## config.mk

```make
export PLATFORM = asap7
export DESIGN_NAME = irq_ctrl_flat
export DESIGN_NICKNAME = d
export VERILOG_FILES = /design/src/rtl/irq_pkg.sv /design/src/rtl/irq_ctrl_if.sv /design/src/rtl/irq_sync_edge.sv /design/src/rtl/irq_ctrl.sv /design/src/flat_wrapper.sv
export SDC_FILE = /design/constraint.sdc
export NUM_CORES = 1
export LEC_CHECK = 0
export BUFFER_PORTS_ARGS = -buffer_cell BUFx4_ASAP7_75t_R
export CAP_MARGIN = 25
export CORE_UTILIZATION = 37
export CORNER = TC
export DETAILED_ROUTE_END_ITERATION = 8
export GPL_TIMING_DRIVEN = 0
export PLACE_DENSITY = 0.74
export SKIP_CTS_REPAIR_TIMING = 1
export SLEW_MARGIN = 0
export SYNTH_ARGS = -nofsm -noshare
export SYNTH_HDL_FRONTEND = slang
export SYNTH_SLANG_ARGS = --single-unit
export TNS_END_PERCENT = 10
```

## constraint.sdc

```tcl
# times in ps, capacitances in fF
create_clock -name clk_i -period 200 [get_ports clk_i]
set_clock_uncertainty 5 [all_clocks]
set_input_delay 30 -clock clk_i [delete_from_list [all_inputs] [get_ports clk_i]]
set_output_delay 30 -clock clk_i [all_outputs]
set_load 5 [all_outputs]
```

## src/rtl/irq_pkg.sv

```systemverilog
// Shared encodings for the interrupt controller: FSM states and config register map.
package irq_pkg;

    typedef enum logic [1:0] {
        IDLE    = 2'd0,
        ASSERT  = 2'd1,
        SERVICE = 2'd2
    } state_e;

    localparam logic [1:0] REG_PENDING = 2'd0;
    localparam logic [1:0] REG_ENABLE  = 2'd1;
    localparam logic [1:0] REG_STATUS  = 2'd2;

    localparam int STATUS_ID_LSB  = 8;
    localparam int STATUS_IRQ_BIT = 31;

endpackage

```

## src/rtl/irq_ctrl_if.sv

```systemverilog
// Config bus plus cpu irq/ack/eoi handshake. master = cpu side, slave = controller.
interface irq_ctrl_if #(
    parameter int IDW = 3
) ();

    logic           cfg_we;
    logic [1:0]     cfg_addr;
    logic [31:0]    cfg_wdata;
    logic [31:0]    cfg_rdata;
    logic           irq;
    logic [IDW-1:0] irq_id;
    logic           irq_ack;
    logic [IDW-1:0] ack_id;
    logic           irq_eoi;

    modport master (
        output cfg_we, cfg_addr, cfg_wdata, irq_ack, ack_id, irq_eoi,
        input  cfg_rdata, irq, irq_id
    );

    modport slave (
        input  cfg_we, cfg_addr, cfg_wdata, irq_ack, ack_id, irq_eoi,
        output cfg_rdata, irq, irq_id
    );

endinterface

```

## src/rtl/irq_sync_edge.sv

```systemverilog
// Two-flop synchroniser for one interrupt line followed by a rising-edge detector.
// With IRQ_LEVEL_EN defined the synchronised level is passed through instead.
module irq_sync_edge (
    input  logic clk_i,
    input  logic rst_ni,
    input  logic d_i,
    output logic evt_o
);

    logic meta_q;
    logic sync_q;

`ifdef IRQ_LEVEL_EN
    // NOTE: sequential state uses non-blocking assignments so flops update together.
    always_ff @(posedge clk_i or negedge rst_ni) begin
        if (!rst_ni) begin
            meta_q <= 1'b0;
            sync_q <= 1'b0;
        end else begin
            meta_q <= d_i;
            sync_q <= meta_q;
        end
    end

    assign evt_o = sync_q;
`else
    logic prev_q;

    // NOTE: sequential state uses non-blocking assignments so flops update together.
    always_ff @(posedge clk_i or negedge rst_ni) begin
        if (!rst_ni) begin
            meta_q <= 1'b0;
            sync_q <= 1'b0;
            prev_q <= 1'b0;
        end else begin
            meta_q <= d_i;
            sync_q <= meta_q;
            prev_q <= sync_q;
        end
    end

    assign evt_o = sync_q & ~prev_q;
`endif

endmodule

```

## src/rtl/irq_ctrl.sv

```systemverilog
// Interrupt controller: pending/enable registers, lowest-index priority and an
// IDLE/ASSERT/SERVICE handshake FSM. Define IRQ_LEVEL_EN for level-sensitive sources.
module irq_ctrl
    import irq_pkg::*;
#(
    parameter int NSRC = 8,
    parameter int IDW  = 3
) (
    input  logic            clk_i,
    input  logic            rst_ni,
    input  logic [NSRC-1:0] src_i,
    irq_ctrl_if.slave       bus
);

    logic [NSRC-1:0] evt;
    logic [NSRC-1:0] pending;
    logic [NSRC-1:0] enable_q, enable_d;
    logic [NSRC-1:0] req;
    logic [NSRC-1:0] id_onehot;
    state_e          state_q, state_d;
    logic [IDW-1:0]  id_q, id_d;
    logic [IDW-1:0]  win_id;
    logic            win_valid;
    logic            ack_hit;
    logic            ack_clr;
    logic            cfg_wr_pending;
    logic            cfg_wr_enable;
    logic [31:0]     rdata;
    logic            unused_wdata;

    for (genvar g = 0; g < NSRC; g++) begin : g_src
        irq_sync_edge u_sync (
            .clk_i (clk_i),
            .rst_ni(rst_ni),
            .d_i   (src_i[g]),
            .evt_o (evt[g])
        );
    end

    assign cfg_wr_pending = bus.cfg_we && (bus.cfg_addr == REG_PENDING);
    assign cfg_wr_enable  = bus.cfg_we && (bus.cfg_addr == REG_ENABLE);
    assign unused_wdata   = ^bus.cfg_wdata;

`ifdef IRQ_LEVEL_EN
    // Pending mirrors the synchronised levels; W1C writes and acks have no effect.
    assign pending = evt;
`else
    logic [NSRC-1:0] pending_q, pending_d;
    logic [NSRC-1:0] clr_mask;

    // Edge set is OR-ed in after the clear so a coincident edge wins.
    always_comb begin
        clr_mask = '0;
        if (cfg_wr_pending) clr_mask = bus.cfg_wdata[NSRC-1:0];
        if (ack_clr)        clr_mask = clr_mask | id_onehot;
        pending_d = (pending_q & ~clr_mask) | evt;
    end

    always_ff @(posedge clk_i or negedge rst_ni) begin
        if (!rst_ni) pending_q <= '0;
        else         pending_q <= pending_d;
    end

    assign pending = pending_q;
`endif

    assign enable_d = cfg_wr_enable ? bus.cfg_wdata[NSRC-1:0] : enable_q;
    assign req      = pending & enable_q;

    // Descending scan so the last hit, the lowest index, wins.
    always_comb begin
        win_id    = '0;
        win_valid = 1'b0;
        for (int i = NSRC - 1; i >= 0; i--) begin
            if (req[i]) begin
                win_id    = IDW'(i);
                win_valid = 1'b1;
            end
        end
    end

    always_comb begin
        id_onehot = '0;
        for (int i = 0; i < NSRC; i++) begin
            id_onehot[i] = (id_q == IDW'(i));
        end
    end

    assign ack_hit = bus.irq_ack && (bus.ack_id == id_q);

    // NOTE: every output of this block gets a default first, so no path infers a latch.
    always_comb begin
        state_d = state_q;
        id_d    = id_q;
        ack_clr = 1'b0;
        unique case (state_q)
            IDLE: begin
                if (win_valid) begin
                    state_d = ASSERT;
                    id_d    = win_id;
                end
            end
            ASSERT: begin
                if (ack_hit) begin
                    state_d = SERVICE;
                    ack_clr = 1'b1;
                end else if (!(|(req & id_onehot))) begin
                    state_d = IDLE;
                end
            end
            SERVICE: begin
                if (bus.irq_eoi) state_d = IDLE;
            end
            default: state_d = IDLE;
        endcase
    end

    always_ff @(posedge clk_i or negedge rst_ni) begin
        if (!rst_ni) begin
            state_q  <= IDLE;
            id_q     <= '0;
            enable_q <= '0;
        end else begin
            state_q  <= state_d;
            id_q     <= id_d;
            enable_q <= enable_d;
        end
    end

    assign bus.irq    = (state_q == ASSERT);
    assign bus.irq_id = id_q;

    always_comb begin
        rdata = '0;
        case (bus.cfg_addr)
            REG_PENDING: rdata[NSRC-1:0] = pending;
            REG_ENABLE:  rdata[NSRC-1:0] = enable_q;
            REG_STATUS: begin
                rdata[1:0]                    = state_q;
                rdata[STATUS_ID_LSB +: IDW]   = id_q;
                rdata[STATUS_IRQ_BIT]         = (state_q == ASSERT);
            end
            default: rdata = '0;
        endcase
    end

    assign bus.cfg_rdata = rdata;

endmodule
```

## src/flat_wrapper.sv

```systemverilog
// flat-port wrapper written by rule: the top's interface ports become plain ports
module irq_ctrl_flat import irq_pkg::*;
#(
    parameter int NSRC = 8,
    parameter int IDW  = 3
)
  (clk_i, rst_ni, src_i, bus_cfg_we, bus_cfg_addr, bus_cfg_wdata, bus_irq_ack, bus_ack_id, bus_irq_eoi, bus_cfg_rdata, bus_irq, bus_irq_id);
  irq_ctrl_if #(.IDW(IDW)) bus_i ();
  input  logic clk_i;
  input  logic rst_ni;
  input  logic [NSRC-1:0] src_i;
  input wire logic [$bits(bus_i.cfg_we)-1:0] bus_cfg_we;
  input wire logic [$bits(bus_i.cfg_addr)-1:0] bus_cfg_addr;
  input wire logic [$bits(bus_i.cfg_wdata)-1:0] bus_cfg_wdata;
  input wire logic [$bits(bus_i.irq_ack)-1:0] bus_irq_ack;
  input wire logic [$bits(bus_i.ack_id)-1:0] bus_ack_id;
  input wire logic [$bits(bus_i.irq_eoi)-1:0] bus_irq_eoi;
  output wire logic [$bits(bus_i.cfg_rdata)-1:0] bus_cfg_rdata;
  output wire logic [$bits(bus_i.irq)-1:0] bus_irq;
  output wire logic [$bits(bus_i.irq_id)-1:0] bus_irq_id;
  assign bus_i.cfg_we = bus_cfg_we;
  assign bus_i.cfg_addr = bus_cfg_addr;
  assign bus_i.cfg_wdata = bus_cfg_wdata;
  assign bus_i.irq_ack = bus_irq_ack;
  assign bus_i.ack_id = bus_ack_id;
  assign bus_i.irq_eoi = bus_irq_eoi;
  assign bus_cfg_rdata = bus_i.cfg_rdata;
  assign bus_irq = bus_i.irq;
  assign bus_irq_id = bus_i.irq_id;
  irq_ctrl #(.NSRC(NSRC), .IDW(IDW)) u_core (.clk_i(clk_i), .rst_ni(rst_ni), .src_i(src_i), .bus(bus_i));
endmodule
```

# Word level (Yosys, flattened, before mapping)
# Cells that the tools add are included.
# W data, S select, Z words.
dict set report classes {
  shift 0
  order_cmp 0
  mul 0
  n_mux 29
  n_eq_ne 15
  reduce_logical 9
  addsub 0
  div_mod_pow 0
  bitwise 22
}
# cell n
set op_table {}
lappend op_table {{$mux W3} 9}
lappend op_table {{$and A8 B8 Y8} 3}
lappend op_table {{$mux W8} 2}
lappend op_table {{$or A8 B8 Y8} 2}
lappend op_table {{$eq A3 B3 Y1 const B} 4}
lappend op_table {{$pmux W2 S3} 2}
lappend op_table {{$pmux W6 S2} 1}
lappend op_table {{$mux W1} 11}
lappend op_table {{$and A1 B1 Y1} 8}
lappend op_table {{$mux W2} 4}
lappend op_table {{$not A1 Y1} 8}
lappend op_table {{$not A8 Y8} 1}
lappend op_table {{$reduce_or A8 Y1} 1}
lappend op_table {{$eq A3 B2 Y1 const B} 2}
lappend op_table {{$eq A2 B1 Y1 const B} 2}
lappend op_table {{$eq A2 B2 Y1 const B} 2}
lappend op_table {{$logic_not A2 Y1} 2}
lappend op_table {{$eq A3 B1 Y1 const B} 1}
lappend op_table {{$eq A3 B3 Y1} 1}
lappend op_table {{$logic_and A1 B1 Y1} 3}
lappend op_table {{$logic_not A3 Y1} 1}
lappend op_table {{$ne A3 B2 Y1 const B} 1}
lappend op_table {{$reduce_and A3 Y1} 1}
lappend op_table {{$ne A2 B1 Y1 const B} 1}
lappend op_table {{other kinds (2)} 2}
dict set report word_totals {
  output_inout_bits 36
  latch_bits 0
  mem_bits_ro 0
  n_memories 0
  word_cells 103
  mem_bits_rw 0
  regBits 45
}

# Longest topological paths before layout
# Gate-level depths: netlist of run 1.
dict set report depth {
  ltp_word 11
  ltp_mapped 6
}

# Cells and area by module
# Synthesis of run 1 repeated with hierarchy kept, for this count alone.
dict set report unflattened {
  cells_unflattened 249
  area_unflattened_um2 35.371
}
# module n_inst cells_per_inst seq_area_each_um2 area_per_inst_um2
set modules_own_cells {}
lappend modules_own_cells {irq_ctrl 1 193 7.961 23.707}
lappend modules_own_cells {irq_sync_edge 8 7 1.137 1.458}

# Worst setup path before layout of run 1
# OpenSTA, ideal clock, no wires.
dict set report synth_timing {
  path_kind {register -> register}
  startpoint {register u_core.id_q[2] (netlist: u_core.bus.irq_id[2])}
  endpoint {register u_core.pending_q[6] (netlist: u_core.pending[6])}
  path_stages_with_launch 6
  n_path_buf 1
  t_required_ps 186.8
  path_slack_ps -32.3
  arrival_ps 219.0
  setup_time_ps 8.2
  cell_sequence {DFFASRHQNx1 > XOR2x2 > AND4x1 > BUFx6f > AND5x1 > OAI22x1}
}
dict set report synth_between {
  elab_chain_cells 8
  word_cells_on_any_way 10
}
# element line_no
set synth_rtl {}
lappend synth_rtl {{start: declaration} irq_ctrl.sv:21} ;# logic [IDW-1:0] id_q, id_d;
lappend synth_rtl {{start signal: assignment} irq_ctrl.sv:125} ;# id_q <= id_d;
lappend synth_rtl {{$eq A3 B3 Y1} irq_ctrl.sv:89} ;# assign ack_hit = bus.irq_ack && (bus.ack_id == id_q);
lappend synth_rtl {{$logic_and A1 B1 Y1} irq_ctrl.sv:89}
lappend synth_rtl {{$mux W1} irq_ctrl.sv:104} ;# if (ack_hit) begin
lappend synth_rtl {{$mux W1} irq_ctrl.sv:96} ;# unique case (state_q)
lappend synth_rtl {{$mux W8 *} irq_ctrl.sv:55} ;# if (ack_clr) clr_mask = clr_mask | id_onehot;
lappend synth_rtl {{$not A8 Y8 *} irq_ctrl.sv:56} ;# pending_d = (pending_q & ~clr_mask) | evt;
lappend synth_rtl {{$and A8 B8 Y8 *} irq_ctrl.sv:56}
lappend synth_rtl {{$or A8 B8 Y8 *} irq_ctrl.sv:56}
lappend synth_rtl {{net u_core.pending_d[6]} irq_ctrl.sv:48} ;# logic [NSRC-1:0] pending_q, pending_d;
lappend synth_rtl {{end signal: assignment} irq_ctrl.sv:61} ;# else pending_q <= pending_d;
lappend synth_rtl {{end: declaration} irq_ctrl.sv:48}
# The timed path passes the listed nets; every way through them passes the cells marked *.
# A chain may end at the register's enable or synchronous reset.

# Final worst setup path of run 1
dict set report layout_timing {
  startpoint {register u_core.enable_q[1]}
  endpoint {output bus_cfg_rdata[1]}
}
dict set report layout_between {
  elab_chain_cells 1
}
# element line_no
set layout_rtl {}
lappend layout_rtl {{start: declaration} irq_ctrl.sv:17} ;# logic [NSRC-1:0] enable_q, enable_d;
lappend layout_rtl {{start signal: assignment} irq_ctrl.sv:126} ;# enable_q <= enable_d;
lappend layout_rtl {{$pmux W2 S3} irq_ctrl.sv:135} ;# case (bus.cfg_addr)
lappend layout_rtl {{end: declaration} flat_wrapper.sv:18} ;# output wire logic [$bits(bus_i.cfg_rdata)-1:0] bus_cfg_rdata;
# Every way passes these cells.

==> results of run 1 <==
[layer usage]
metal	global-route usage	vias up	part of all wire	routed length, um
M7	0	-	0	0
M6	0	0	0	0
M5	0.0198	0	0.036	25
M4	0.0242	34	0.11	74
M3	0.125	158	0.50	351
M2	0.133	1358	0.36	252
M1	-	1005	-	-
[cell families after synthesis]
group | count (synthesis)
other cells | 2
flops | 45
buf+inv | 71
simple gates | 58
compound gates | 51
xor+xnor | 3
[flip-flops by register name (all words and copies together), names as in the netlist]
name / cells
u_core.bus.irq_id: 3
u_core.enable_q: 8
u_core.g_src.u_sync.meta_q: 8
u_core.g_src.u_sync.prev_q: 8
u_core.g_src.u_sync.sync_q: 8
u_core.pending: 8
u_core.state_q: 2
[cells in the mapped netlist (all sizes together)]
library cell	count
AO21	16
OR2	3
AND2	5
INV	43
OA211	6
DFFASRHQN	45
AND4	7
NAND2	13
OAI21	1
OA21	6
OA22	4
OR5	2
OR4	2
BUF	28
XOR2	3
AO31	2
AND5	6
NOR2	10
OR3	2
TIELO	1
TIEHI	1
OAI22	11
AND3	8
AO221	1
AO22	2
AOI22	2
[where the power goes]
part	switching, uW	total [uW]	internal, uW
registers	34.6	300	266
logic	260	496	236
clock network	89.4	140	50.7
total	384	936	553
[tightest hold or removal path: cells and delay by family]
family	cells	cell delay, ps
buffers and inverters	3	69
[path summary, 6_finish.rpt]
kind / startpoint / to / slack (ps) / cells after the start
worst max-delay path: u_core.enable_q[1] / bus_cfg_rdata[1] / -55 / 4
worst min-delay path: rst_ni / u_core.enable_q[1] / 2 / 3
worst max register to register: u_core.bus.irq_id[1] / u_core.state_q[0] / -52 / 8
worst min register to register: u_core.g_src[0].u_sync.meta_q / u_core.g_src[0].u_sync.sync_q / 39 / 1
max in group asynchronous: rst_ni / u_core.g_src[4].u_sync.sync_q / 101 / 4
min in group clk_i: bus_cfg_wdata[6] / u_core.enable_q[6] / 5 / 3
[cells in the final DEF, fill, tap and decap left out]
cell,synthesis,routed
BUFx2,25,66
XOR2x1,1,1
TIEHIx1,1,45
OA22x2,4,4
AND2x2,5,5
BUFx6f,2,20
BUFx4,0,23
DFFASRHQNx1,45,45
OA21x2,6,6
AO31x2,2,2
OA211x2,6,6
AND3x1,8,8
NAND2x2,0,1
BUFx10,0,1
AND5x2,0,6
AOI22x1,2,2
OAI22x1,11,11
TIELOx1,1,20
AO221x1,1,1
AO22x1,2,1
INVx6,0,1
BUFx3,1,16
OR2x2,3,3
INVx2,5,5
NAND2x1,13,12
XOR2x2,2,2
AO22x2,0,1
OR5x1,2,2
AND4x1,7,7
AO21x1,16,16
OR3x1,2,2
NOR2x1,10,10
OAI21x1,1,1
INVx1,38,36
OR4x1,2,2
INVx3,0,3
[cell type report]
cell class / count / area, um2
Clock inverter: 2 / 0.146
Clock buffer: 6 / 0.569
Fill cell: 450 / 37.7
Tie cell: 65 / 2.84
Multi-Input combinational cell: 112 / 13.2
Tap cell: 68 / 1.98
Timing Repair Buffer: 92 / 8.91
Inverter: 43 / 2.06
Buffer: 28 / 2.20
Sequential cell: 45 / 17.1
[through the flow]
stage	cell area, um2	util	worst slack [ps]	instances	hold slack (ps)
2_1_floorplan	37.2	-	-30.7	293	3.84
3_3_place_gp	43.2	0.498	-39.6	400	37.5
3_5_place_dp	43.2	0.498	-42.6	400	37.5
4_1_cts	43.9	0.506	-91.3	408	-33.2
5_1_grt	49.0	0.565	-65.1	461	0.614
6_report	49.0	0.565	-54.9	461	1.83
==> metrics.yaml, run 1 <==
fin_tns_setup_ps: -1195
htree_levels: 2
cts_root_buf: "BUFx2"
wl_um: 702
min_path_type: "input pin to async pin"
crit_type: "register to output port"
worstSetupStartpointType: "register"
drtAntennaViolNets: 0
outcome: "finished, violations left"
rsz0062_at_grt: "yes"
grt_max_degree: 46
io_buffers: 39
synth_top_area_frac: 0.510
finalSetupViolCount: 27
die_area_um2: 132
synth_cells: 230
crit_arrival_ps: 220
start_util: 0.385
grt_util_all_layers: 0.0616
yosys.area.top_type: "DFFASRHQNx1"
hold_viol: 0
ys_ff_latch: 45
drive_gt1_frac: 0.435
dr.pass1.iters: 3
numCtsBuffers: 5
cts.sinks: 45
min_period_over_period: 1.27
worst_slack_ps: -54.9
place_congestion: 0.598
power_density_nw_per_um2: 19100
yosys.area_share.simple: 0.163
endpoint_kind: "output port"
grt_overflow: 0
core-area_um2: 86.8
critical_path.max_stage_delay_ps: 73
vias_per_cell: 5.54
crit_slowest_cell: "DFFASRHQNx1"
hpwl_um: 502
drcViolationCount: 0
report.final.slew_viol_count: 0
design_power_total_uw: 936
vdd_drop_max_uv: 9030
drv_cap: 0
worstPathCellList: "AND2x2 > AO21x1 > OAI22x1 > BUFx6f"
die_y_um: 11.5
drtIter0Drc: 42
die_width_um: 11.5
synth_compound_area_frac: 0.185
synthXorXnorAreaFrac: 0.0148
avgSynthCellArea_um2: 0.145
clockBufferDepth: 2
clk_pin_slew_ps: 44
p_leak_uw: 0.0361
max_freq_mhz: 3920
cts_tree: "done"
worstSkewPairLatency_ps: 57
cpLargestDelayFamily: "flip-flops"
ys_types: 30
std_cell_rows: 34
worst_slew_pin_slew_ps: 92.8
synth_comb_area_leader: "compound AO/OA/AOI/OAI gates"
vias: 2555
crit_fanout: 3
synthTopCellsByArea: "DFFASRHQNx1, BUFx2, INVx1"
critPathBufInv: 1
synth_fa_ha_area_frac: 0
fin_crit_ps: 255
ios: 86
required_ps: 165
area_delta_synth_final_pct: 46.6
synth_warnings: 1
ys_seq_area_frac: 0.510
antenna_cells: 0
grt_first_pass_wirelength_um: 1060
maxSlewHeadroom: 0.710
wl_per_cell_um: 1.52
grt_pass1_vias: 2207
nets: 442
syn_area_um2: 33.4
violations: "negative setup slack"
No activity file was read; power rests on OpenSTA's default activity.
==> inputs of run 2 (changes only) <==
Settings changed: CORE_MARGIN set to 0.5, CORE_UTILIZATION 37 to 45, PLACE_DENSITY 0.74 to 0.84.
==> metrics.yaml, run 2 (synthesis results as in run 1) <==
die_width_um: 9.62  # was 11.5 um
io_buffers: 39  # unchanged
worst_slew_pin_slew_ps: 103  # was 92.8 ps
min_period_over_period: 1.28  # was 1.27
clockBufferDepth: 2  # unchanged
worst_slack_ps: -56.2  # was -54.9 ps
power_density_nw_per_um2: 19400  # was 19100 nW/um2
grt_pass1_vias: 2153  # was 2207
worstSkewPairLatency_ps: 55  # was 57 ps
max_freq_mhz: 3900  # was 3920 MHz
min_from: "src_i[6]"
area_delta_synth_final_pct: 44.8  # was 46.6%
worstRegToRegCells: 7  # was 8
cts.sinks: 45  # unchanged
htree_levels: 2  # unchanged
die_y_um: 9.62  # was 11.5 um
endpoint_kind: "register"  # was output port
rr_endpoint: "u_core.pending[4]"  # was u_core.state_q[0]
drive_gt1_frac: 0.422  # was 0.435
violations: "negative setup slack"  # unchanged
dr.pass1.iters: 4  # was 3
start_util: 0.468  # was 0.385
ios: 86  # unchanged
vias: 2495  # was 2555
numCtsBuffers: 5  # unchanged
crit_arrival_ps: 301  # was 220 ps
cts_root_buf: "BUFx2"  # unchanged
crit_type: "register to register"  # was register to output port
grt_max_degree: 46  # unchanged
critical_path.max_stage_delay_ps: 66  # was 73 ps
die_area_um2: 92.5  # was 132 um2
drcViolationCount: 0  # unchanged
nets: 435  # was 442
finalSetupViolCount: 27  # unchanged
wl_per_cell_um: 1.39  # was 1.52 um
fin_crit_ps: 256  # was 255 ps
rsz0062_at_grt: "yes"  # unchanged
drtAntennaViolNets: 0  # unchanged
r2r-start: "u_core.bus.irq_id[1]"  # unchanged
fin_tns_setup_ps: -1125  # was -1195 ps
mostFrequentLayoutCells: "BUFx2, DFFASRHQNx1, TIEHIx1"  # unchanged
worstPathCellList: "BUFx6f > BUFx6f > XOR2x1 > AND4x1 > BUFx6f > AND5x2 > OAI22x1"  # was AND2x2 > AO21x1 > OAI22x1 > BUFx6f
required_ps: 245  # was 165 ps
grt_first_pass_wirelength_um: 959  # was 1060 um
hold-path-endpoint: "u_core.g_src[6].u_sync.meta_q"
hpwl_um: 456  # was 502 um
outcome: "finished, violations left"  # unchanged
vias_per_cell: 5.57  # was 5.54
drv_cap: 0  # unchanged
place_congestion: 0.573  # was 0.598
worstSetupStartpointType: "register"  # unchanged
maxSlewHeadroom: 0.679  # was 0.710
crit_slowest_cell: "DFFASRHQNx1"  # unchanged
design_power_total_uw: 939  # was 936 uW
clk_pin_slew_ps: 39  # was 44 ps
r2r_slack_ps: -56  # was -52 ps
core-area_um2: 71.4  # was 86.8 um2
report.final.slew_viol_count: 0  # unchanged
min_path_type: "input pin to register"  # was input pin to async pin
grt_util_all_layers: 0.0841  # was 0.0616
drtIter0Drc: 39  # was 42
wl_um: 621  # was 702 um
grt_overflow: 0  # unchanged
std_cell_rows: 31  # was 34
cts_tree: "done"  # unchanged
hold_viol: 0  # unchanged
worstHoldPathCells: 3
antenna_cells: 0  # unchanged
crit_top_cell: "BUFx6f"
p_leak_uw: 0.0355  # was 0.0361 uW
final_common_cell: "BUFx2"  # unchanged
vdd_drop_max_uv: 6090  # was 9030 uV
crit_fanout: 10  # was 3
[run 2: cell types whose count changed in the layout (fill, tap and decap cells not counted), sizes merged]
cell / before / now
INV: 45 / 43
BUF: 126 / 121
[run 2: how the worst max path moves through the flow]
stage | start | end | slack (ps) | cells after the start
final | u_core.bus.irq_id[1] | u_core.pending[4] | -56 | 7
after global routing | u_core.enable_q[1] | bus_cfg_rdata[1] | -60 | 4
after CTS | u_core.state_q[1] | bus_irq | -88 | 3
after detailed placement | u_core.bus.irq_id[2] | u_core.pending[4] | -42 | 5
after global placement | u_core.bus.irq_id[2] | u_core.pending[4] | -39 | 5
after floorplan | u_core.bus.irq_id[2] | u_core.pending[4] | -31 | 5
[run 2: worst max-delay path, delay by kind of cell (launching register included)]
family	cells	cell delay [ps]
AO/OA/AOI/OAI	1	12
AND/OR/NAND/NOR	2	77
flip-flops	1	66
XOR/XNOR	1	18
buffers and inverters	3	69
[run 2: metrics by stage]
step / setup WS (ps) / util / cells / instance area (um2) / hold slack, ps
after floorplan: -30.7 / - / 293 / 37.2 / 3.84
after global placement: -38.9 / 0.602 / 394 / 43.0 / 37.5
after detailed placement: -42.0 / 0.602 / 394 / 43.0 / 37.5
after CTS: -87.9 / 0.611 / 402 / 43.6 / -29.7
after global routing: -59.7 / 0.678 / 448 / 48.4 / 1.17
final: -56.2 / 0.678 / 448 / 48.4 / 5.98
[run 2: final cells by class]
type,count,area (um2)
flip-flops and latches,45,17.1
tie cells,65,2.84
fillers,381,23.0
plain buffers,28,2.29
repair buffers,85,8.53
well taps,62,1.81
multi-input cells,112,13.2
clock buffers,8,0.583
inverters,43,2.06
[run 2: power by group]
| part | total, uW | switching, uW | internal (uW) |
|---|---|---|---|
| Clock | 118 | 78.4 | 40.1 |
| Combinational | 521 | 263 | 258 |
| Sequential | 300 | 33.7 | 266 |
[run 2: routing by layer]
metal  track usage  up-vias  share of wire  routed length, um
M7               0        -              0                  0
M6               0        0              0                  0
M5          0.0271        0          0.029                 18
M4          0.0256       35           0.11                 66
M3           0.178      154           0.52                324
M2           0.180     1314           0.34                212
M1               -      992              -                  -
==> inputs of run 3 (changes only) <==
Settings changed: ABC_AREA set to 1, PLACE_DENSITY 0.84 to 0.83.
==> metrics.yaml, run 3 <==
area_delta_synth_final_pct: 38.6  # was 44.8%
synth.most_common_cell: "INVx1"  # was DFFASRHQNx1
wl_m2_um: 198  # was 212 um
report.final.slew_viol_count: 0  # unchanged
wl_um: 608  # was 621 um
r2r_slack_ps: -49  # was -56 ps
cts.sinks: 45  # unchanged
critical_path.max_stage_delay_ps: 74  # was 66 ps
fin_tns_setup_ps: -1147  # was -1125 ps
drtIter0Drc: 49  # was 39
synth_flop_cell: "DFFASRHQNx1"  # unchanged
required_ps: 165  # was 245 ps
placed_cells: 433  # was 394
htree_levels: 2  # unchanged
crit_slowest_cell: "DFFASRHQNx1"  # unchanged
seq_power_share: 0.300  # was 0.319
grt_first_pass_wirelength_um: 975  # was 959 um
ys_types: 27  # was 30
worstPathCellList: "INVx2 > AO22x1 > AO21x1 > BUFx6f"  # was BUFx6f > BUFx6f > XOR2x1 > AND4x1 > BUFx6f > AND5x2 > OAI22x1
net-switching-power_uw: 417  # was 375 uW
violations: "negative setup slack"  # unchanged
mostFrequentLayoutCells: "INVx1, BUFx2, DFFASRHQNx1, TIEHIx1, BUFx4"  # was BUFx2, DFFASRHQNx1, TIEHIx1
grt_max_degree: 46  # unchanged
min_path_type: "input pin to register"  # unchanged
start_util: 0.460  # was 0.468
drtAntennaViolNets: 0  # unchanged
worstSkewPairLatency_ps: 55  # about the same
avgSynthCellArea_um2: 0.139  # was 0.145 um2
crit_arrival_ps: 221  # was 301 ps
fin_crit_ps: 256  # about the same
cts_tree: "done"  # unchanged
antenna_cells: 0  # unchanged
ios: 86  # unchanged
grt_overflow: 0  # unchanged
vias_per_cell: 5.15  # was 5.57
max_freq_mhz: 3910  # was 3900 MHz
io_buffers: 41  # was 39
wl_m4_um: 59  # was 66 um
die_area_um2: 100  # was 92.5 um2
final_common_cell: "INVx1"  # was BUFx2
grt_pass1_vias: 2322  # was 2153
maxSlewHeadroom: 0.709  # was 0.679
min_period_over_period: 1.28  # about the same
vdd_drop_max_uv: 7270  # was 6090 uV
worst_slew_pin_slew_ps: 93.1  # was 103 ps
pre_cts_ws_ps: -38.1  # was -42.0 ps
place_congestion: 0.568  # was 0.573
ys_seq_area_frac: 0.468  # was 0.510
die_width_um: 10.0  # was 9.62 um
outcome: "finished, violations left"  # unchanged
cts_root_buf: "BUFx2"  # unchanged
worstSetupStartpointType: "register"  # unchanged
power_density_nw_per_um2: 19300  # was 19400 nW/um2
drv_cap: 0  # unchanged
power_frac_clock: 0.136  # was 0.126
synth_common_cells: "INVx1, DFFASRHQNx1, NOR2x1"  # was DFFASRHQNx1, INVx1, BUFx2
power_frac_comb: 0.564  # was 0.554
layout.cells.non_filler: 486  # was 448
clk_pin_slew_ps: 41  # was 39 ps
drive_gt1_frac: 0.376  # was 0.422
yosys.area.top_type: "DFFASRHQNx1"  # unchanged
synth_top_area_frac: 0.468  # was 0.510
rsz0062_at_grt: "yes"  # unchanged
die_y_um: 10.0  # was 9.62 um
hpwl_um: 452  # was 456 um
finalSetupViolCount: 29  # was 27
async_reset_ff_frac: 1.00  # unchanged
numCtsBuffers: 5  # unchanged
grt_util_all_layers: 0.0766  # was 0.0841
crit_fanout: 3  # was 10
nets: 469  # was 435
core-area_um2: 79.4  # was 71.4 um2
worst_slack_ps: -55.8  # was -56.2 ps
synthTopCellsByArea: "DFFASRHQNx1, INVx1, OAI21x1"  # was DFFASRHQNx1, BUFx2, INVx1
p_leak_uw: 0.0372  # was 0.0355 uW
p_int_uw: 557  # was 565 uW
hold_viol: 0  # unchanged
synth_warnings: 1  # unchanged
clockBufferDepth: 2  # unchanged
vias: 2504  # was 2495
drcViolationCount: 0  # unchanged
syn_area_um2: 36.5  # was 33.4 um2
synth_cells: 263  # was 230
endpoint_kind: "output port"  # was register
whs_ps: 4.02  # was 5.98 ps
routed.top_layer: "M5"  # unchanged
dr.pass1.iters: 4  # unchanged
std_cell_rows: 33  # was 31
wl_per_cell_um: 1.25  # was 1.39 um
ys_ff_latch: 45  # unchanged
m3WireLength_um: 333  # was 324 um
swShare: 0.428  # was 0.399
crit_type: "register to output port"  # was register to register
==> run 3: metrics by stage <==
step	area, um2	utilization	total power, uW
global placement	45.3	0.571	753
detailed placement	45.3	0.571	758
CTS	46.0	0.580	886
global route	50.6	0.637	1010
finish	50.6	0.637	975
floorplan	39.2	-	673
==> run 3: area by class of cell <==
cell class                 instances  area, um2
inverter                          69       3.25
tie                               65       2.84
sequential                        45       17.1
clock buffer                       6      0.539
tap                               66       1.92
multi-input combinational        122       14.0
buffer                            25       2.36
fill                             405       28.8
timing repair buffer              86       8.41
clock inverter                     2      0.160
==> run 3: final timing paths <==
kind                                               start                             to  depth (start not counted)
max in group asynchronous                         rst_ni  u_core.g_src[2].u_sync.prev_q                          5
min                                             src_i[6]  u_core.g_src[6].u_sync.meta_q                          3
min reg2reg                u_core.g_src[3].u_sync.meta_q  u_core.g_src[3].u_sync.sync_q                          1
max reg2reg                         u_core.bus.irq_id[2]              u_core.pending[1]                          7
min in group asynchronous                         rst_ni              u_core.pending[2]                          4
max                                    u_core.state_q[1]               bus_cfg_rdata[1]                          4
==> run 3: critical path: cells and delay by family (launching register included) <==
| kind | cells | cell delay (ps) |
|---|---|---|
| AO/OA/AOI/OAI | 2 | 54 |
| buffers and inverters | 2 | 37 |
| flip-flops | 1 | 74 |
==> run 3: cell families (layout without fill, tap and decap cells) <==
kind of cell / count (synthesis) / count (layout) / synth area share
xor+xnor: 3 / 3 / 0.0144
flops: 45 / 45 / 0.468
buf+inv: 94 / 188 / 0.152
other cells: 2 / 65 / 0.00240
simple gates: 66 / 66 / 0.201
compound gates: 53 / 53 / 0.162
==> run 3: metal layers <==
metal,up-vias,global-route usage
M1,1007,-
M5,0,0.0239
M4,36,0.0268
M7,-,0
M2,1320,0.156
M6,0,0
M3,141,0.165
==> run 3: power by group through the flow <==
stage | sequential [uW] | clock, uW | combinational [uW]
after floorplan | 299 | 0 | 374
after global placement | 300 | 0 | 453
after detailed placement | 301 | 0 | 457
after CTS | 293 | 135 | 458
after global routing | 295 | 142 | 571
final | 293 | 132 | 550
